`src/rtl/pn_switch_stage_pkg.sv`:
```
// ============================================================================
// Module      : pn_switch_stage_pkg
// Description : Shared widths, time constants and priority-mode encoding for
//               the permutation-network switch stage.
// Revision    : 1.0 - initial release
// ============================================================================
`default_nettype none

package pn_switch_stage_pkg;

  localparam int unsigned WIDTH_TIME = 8;
  localparam int unsigned WIDTH_FLIT = 32;

  // Empty slots (time 0) compete as the youngest possible flit.
  localparam logic [WIDTH_TIME-1:0] MAX_TIME = '1;

  typedef enum logic {
    MODE0 = 1'b0,
    MODE1 = 1'b1
  } mode_e;

  function automatic logic [WIDTH_TIME-1:0] age_of(input logic [WIDTH_TIME-1:0] t);
    return (t == '0) ? MAX_TIME : t;
  endfunction

endpackage

`default_nettype wire

```
`src/rtl/pn_switch_stage_arbiter.sv`:
```
// ============================================================================
// Module      : pn_switch_stage_arbiter
// Description : PN age arbiter. Decides whether a 2x2 stage crosses its flits
//               so the older flit reaches the port favoured by the current mode.
// Revision    : 1.0 - initial release
// ============================================================================
`default_nettype none

module pn_switch_stage_arbiter
  import pn_switch_stage_pkg::*;
(
  input  logic [WIDTH_TIME-1:0] time0,
  input  logic [WIDTH_TIME-1:0] time1,
  input  logic                  mode,
  output logic                  swap
);

  logic [WIDTH_TIME-1:0] age0;
  logic [WIDTH_TIME-1:0] age1;

  assign age0 = age_of(time0);
  assign age1 = age_of(time1);

  // Mode 0 favours output 0, mode 1 favours output 1; ties never cross.
  assign swap = mode ? (age0 < age1) : (age1 < age0);

endmodule

`default_nettype wire

```
`src/rtl/pn_switch_stage.sv`:
```
// ============================================================================
// Module      : pn_switch_stage
// Description : Registered 2x2 permutation-network switch stage with tie-fair
//               priority mode and saturating swap/tie statistics.
// Revision    : 1.0 - initial release
// ============================================================================
`default_nettype none

module pn_switch_stage
  import pn_switch_stage_pkg::*;
#(
  parameter int unsigned FLIT_W    = WIDTH_FLIT,
  parameter int unsigned CNT_W     = 16,
  parameter logic        MODE_INIT = 1'b0
) (
  input  logic              clk,
  input  logic              reset,
  input  logic              en,
  input  logic [FLIT_W-1:0] flit_in0,
  input  logic [FLIT_W-1:0] flit_in1,
  output logic [FLIT_W-1:0] flit_out0,
  output logic [FLIT_W-1:0] flit_out1,
  output logic              swapped,
  output logic              mode_q,
  output logic [CNT_W-1:0]  swap_cnt,
  output logic [CNT_W-1:0]  tie_cnt
);

  localparam logic [CNT_W-1:0] CNT_ONE = CNT_W'(1);

  logic [WIDTH_TIME-1:0] t0;
  logic [WIDTH_TIME-1:0] t1;
  logic                  swap;
  logic                  tie;
  mode_e                 mode_state;
  mode_e                 mode_next;

  assign t0  = flit_in0[FLIT_W-1 -: WIDTH_TIME];
  assign t1  = flit_in1[FLIT_W-1 -: WIDTH_TIME];
  assign tie = (t0 != '0) && (t1 != '0) && (t0 == t1);

  pn_switch_stage_arbiter u_arbiter (
    .time0 (t0),
    .time1 (t1),
    .mode  (mode_q),
    .swap  (swap)
  );

  always_ff @(posedge clk) begin
    if (reset) begin
      mode_state <= mode_e'(MODE_INIT);
    end else begin
      mode_state <= mode_next;
    end
  end

  // Alternating the favoured port on every genuine tie keeps both inputs fair.
  always_comb begin
    mode_next = mode_state;
    if (en && tie) begin
      mode_next = (mode_state == MODE0) ? MODE1 : MODE0;
    end
  end

  assign mode_q = (mode_state == MODE1);

  always_ff @(posedge clk) begin
    if (reset) begin
      flit_out0 <= '0;
      flit_out1 <= '0;
      swapped   <= 1'b0;
    end else if (en) begin
      flit_out0 <= swap ? flit_in1 : flit_in0;
      flit_out1 <= swap ? flit_in0 : flit_in1;
      swapped   <= swap;
    end
  end

  always_ff @(posedge clk) begin
    if (reset) begin
      swap_cnt <= '0;
      tie_cnt  <= '0;
    end else if (en) begin
      if (swap && (swap_cnt != '1)) begin
        swap_cnt <= swap_cnt + CNT_ONE;
      end
      if (tie && (tie_cnt != '1)) begin
        tie_cnt <= tie_cnt + CNT_ONE;
      end
    end
  end

endmodule

`default_nettype wire
```
`config.mk`:
```
export PLATFORM = ihp-sg13g2
export DESIGN_NAME = pn_switch_stage
export DESIGN_NICKNAME = d
export VERILOG_FILES = /design/src/rtl/pn_switch_stage_pkg.sv /design/src/rtl/pn_switch_stage_arbiter.sv /design/src/rtl/pn_switch_stage.sv
export SDC_FILE = /design/constraint.sdc
export NUM_CORES = 1
export LEC_CHECK = 0
export ABC_AREA = 1
export BUFFER_PORTS_ARGS = -buffer_cell sg13g2_buf_4
export CAP_MARGIN = 40
export CORE_MARGIN = 20
export CORE_UTILIZATION = 44
export CTS_BUF_LIST = sg13g2_buf_8
export CTS_CLUSTER_DIAMETER = 100
export CTS_CLUSTER_SIZE = 7
export DETAILED_ROUTE_END_ITERATION = 6
export PLACE_DENSITY = 0.69
export SYNTH_ARGS = -nofsm -noshare
export SYNTH_HDL_FRONTEND = slang
export SYNTH_HIERARCHICAL = 1
export SYNTH_SLANG_ARGS = --single-unit
```
`constraint.sdc`:
```
create_clock -name clk -period 2.25 [get_ports clk]
set_clock_uncertainty 0.15 [all_clocks]
set_input_delay 0.45 -clock clk [delete_from_list [all_inputs] [get_ports clk]]
set_output_delay 0.45 -clock clk [all_outputs]
set_load 0.01 [all_outputs]
```
==> impl_metrics.env <==
export IMPL_vdd_drop_max_uv=3683
export IMPL_final_max_tran_viols=0
export IMPL_setup_worst_path_end_class="flop"
export IMPL_pins_over_their_fanout_limit=1
export IMPL_cellInternalPower_w=0.003350
export IMPL_tightestPinTransition_ps=373.3
export IMPL_clk_path_buf_depth=2
export IMPL_postRouteAntennaNets=0
export IMPL_period_needed_ps=2018
export IMPL_globalRoute_totalOverflow=0
export IMPL_postRouteWirelength_mm=25.26
export IMPL_timing_critical_path_required_ps=2200
export IMPL_worstPathMaxFanout=8
export IMPL_start_util_pct=45.64
export IMPL_detailedPlacementHpwl_mm=21.00
export IMPL_netSwitchingPower_w=0.0008359
export IMPL_synth_avg_cell_area_um2=14.42
export IMPL_die_height_um=192.5
export IMPL_num_vias=5701
export IMPL_cts_hold_buf=0
export IMPL_seq_area_frac_synth_pct=46.89
export IMPL_maxCapViolCount=0
export IMPL_detailed_route_iter0_violations=339
export IMPL_rr_worst_depth=12
export IMPL_synthDistinctLibCells=29
export IMPL_switching_share_pct=19.97
export IMPL_antenna_found_initial=0
export IMPL_timing_setup_tns_ps=0
export IMPL_grt_setup_unrepaired="no"
export IMPL_setup_reg_to_reg_worst_slack_ps=330
export IMPL_filler_cells_inserted=1200
export IMPL_ys_warnings_count=4
export IMPL_criticalPathCategory="in2reg"
export IMPL_type_of_the_worst_min_delay_path="reg2reg"
export IMPL_worstSkewPairLatency_ps=240
export IMPL_comb_power_share_pct=14.9
export IMPL_track_usage_pct=9.166
export IMPL_drive_above_1_share_pct=25.24
export IMPL_powerDensity_nw_per_um2=294.2
export IMPL_fin_util_pct=63.44
export IMPL_regArea_um2=4801
export IMPL_routed_wl_metal4_um=705
export IMPL_static_leakage_power_nw=604.1
export IMPL_n_antenna_cell=0
export IMPL_htree_depth=4
export IMPL_mappedNetlistArea_um2=10240
export IMPL_dp_cells=1018
export IMPL_timing_critical_path_from="flit_in1[29]"
export IMPL_cts_tree="built"
export IMPL_run_status="complete, but fails checks"
export IMPL_metal2_layer_wirelength_in_the_final_routing_mm=13.55
export IMPL_worstReg2RegEnd="tie_cnt[3]"
export IMPL_metal3_routed_length_mm=11.01
export IMPL_slew_headroom_pct=85.11
export IMPL_fmax_ghz=0.4955
export IMPL_die_w_um=192.5
export IMPL_finalHoldViolCount=0
export IMPL_route_detailed_vias_per_inst=5.430
export IMPL_taps=0
export IMPL_setup_violations=0
export IMPL_violated_checks="fanout limit"
export IMPL_maximum_number_of_pins_on_one_net_before_global_route_repair=17
export IMPL_syn_inst=710
export IMPL_final_instance_count_excl_fill=1050
export IMPL_share_clk_of_total_power_pct=24.5
export IMPL_min_period_over_period_pct=89.69
export IMPL_crit_reg2reg_launch="tie_cnt[1]"
export IMPL_worstSetupStartpointType="input pin"
export IMPL_dieArea_um2=37070
export IMPL_cp_arrival_ps=1970
export IMPL_finalNetCount=1105
export IMPL_capture_point_of_the_worst_path="flit_out1[16]"
export IMPL_clk_pin_slew_ps=30
export IMPL_first_pass_iters=4
export IMPL_layout_area_overhead_vs_synth_pct=38.99
export IMPL_multi_input_area_um2=4843
export IMPL_synth_area_top_cells="sg13g2_dfrbpq_1 (47%), sg13g2_a21oi_1 (13%), sg13g2_nand2_1 (8.7%), sg13g2_o21ai_1 (6.6%), sg13g2_xnor2_1 (3.3%)"
export IMPL_postSynthRegisterBits=98
export IMPL_io_pins=165
export IMPL_hold_slack_ps=165.8
export IMPL_coreArea_um2=22430
export IMPL_synth_top_cell_area_share_pct=46.89
export IMPL_rows=39
export IMPL_synth_largest_area_cell="sg13g2_dfrbpq_1"
export IMPL_clkSinkCount=98
export IMPL_seq_power_share_pct=60.6
export IMPL_globalplace_congestion=0.5874
export IMPL_grt_pass1_vias=5838
export IMPL_port_buffers=164
export IMPL_drc=0
export IMPL_global_route_wire_length_before_repair_mm=38.92
export IMPL_clock_root_buffer="sg13g2_buf_8"
export IMPL_routedWlPerCell_um=24.06
export IMPL_cts_made_buffers=17
==> placed cells by master, fill, tap and decap left out, drive strengths merged <==
master,count
xor2,2
nor4,4
a21oi,147
xnor2,23
dfrbpq,98
inv,53
o21ai,75
and2,1
tiehi,98
buf,274
nor3,12
nand2b,10
a22oi,3
nor2b,10
nor2,59
nand4,5
nand2,147
nand3,29
==> stage by stage <==
stage / instance area [um2] / total power (W) / setup slack (ps)
6_report: 14230 / 0.004186 / 232.0
3_5_place_dp: 13750 / 0.003183 / 6.402
3_3_place_gp: 13750 / 0.003169 / 100.7
4_1_cts: 14220 / 0.004220 / 221.1
5_1_grt: 14230 / 0.004347 / 63.82
2_1_floorplan: 10940 / 0.002820 / 198.9
==> critical path, cell delays in order <==
cell	delay (ps)
sg13g2_buf_4	60
sg13g2_nor2_2	60
sg13g2_nand2_2	80
sg13g2_nor3_2	170
sg13g2_nor2_1	100
sg13g2_a22oi_1	130
sg13g2_nand2_1	90
sg13g2_nor2_1	90
sg13g2_a21oi_2	70
sg13g2_nand2_2	40
sg13g2_nand2_2	70
sg13g2_buf_8	90
sg13g2_inv_1	60
sg13g2_buf_1	100
sg13g2_buf_2	130
sg13g2_a21oi_1	80
sg13g2_a21oi_1	100
==> power groups by stage <==
stage / Combinational [W] / Clock (W) / Sequential [W]
CTS: 0.000624 / 0.00106 / 0.00254
global placement: 0.000608 / 0 / 0.00256
global route: 0.000684 / 0.00112 / 0.00255
finish: 0.000622 / 0.00103 / 0.00254
floorplan: 0.000256 / 0 / 0.00256
detailed placement: 0.000620 / 0 / 0.00256
==> per-layer routing <==
layer	part of all wire [%]	GRT usage [%]
Metal4	2.8	0.1945
Metal2	54	23.31
Metal3	44	14.21
Metal5	0	0
==> state kept, by name, indices dropped and copies added (netlist names) <==
signal     cells
flit_out1     32
flit_out0     32
swap_cnt      16
tie_cnt       16
mode_q         1
swapped        1
==> layout make-up <==
type | count | share of cell area (%)
clock buffer | 17 | 2.818
inverter | 39 | 1.556
multi-input combinational | 527 | 34.03
sequential | 98 | 33.74
tie | 98 | 4.998
timing repair buffer | 257 | 22.33
clock inverter | 14 | 0.5355
==> synthesized netlist by cell type, drive strengths merged <==
| master | instances |
|---|---|
| buf | 45 |
| nand2b | 10 |
| nand4 | 5 |
| nand3 | 29 |
| nor2 | 59 |
| tiehi | 1 |
| a21oi | 147 |
| inv | 39 |
| nor4 | 4 |
| xnor2 | 23 |
| nand2 | 147 |
| dfrbpq | 98 |
| and2 | 1 |
| o21ai | 75 |
| nor2b | 10 |
| xor2 | 2 |
| a22oi | 3 |
| nor3 | 12 |
==> worst min path at each step <==
stage                      start            to  slack [ps]  cells past startpoint
finish                   swapped       swapped         170                      2
CTS                 swap_cnt[13]  swap_cnt[13]         170                      2
global placement     swap_cnt[2]   swap_cnt[2]         160                      2
floorplan                swapped       swapped         160                      2
global route               reset       swapped         190                      2
detailed placement  swap_cnt[13]  swap_cnt[13]         160                      2
==> timing repair <==
action	in CTS	in global routing
endpoints found under the setup margin	0	6
resized for setup	0	0
setup buffers	0	1
==> logic make-up after synthesis <==
logic type / share of synthesized area (%)
flip-flops: 46.89
AO/OA/AOI/OAI: 20.09
XOR/XNOR: 3.544
buffers and inverters: 5.742
other: 0.07089
AND/OR/NAND/NOR: 23.66
Power figures use the tool's default switching activity.
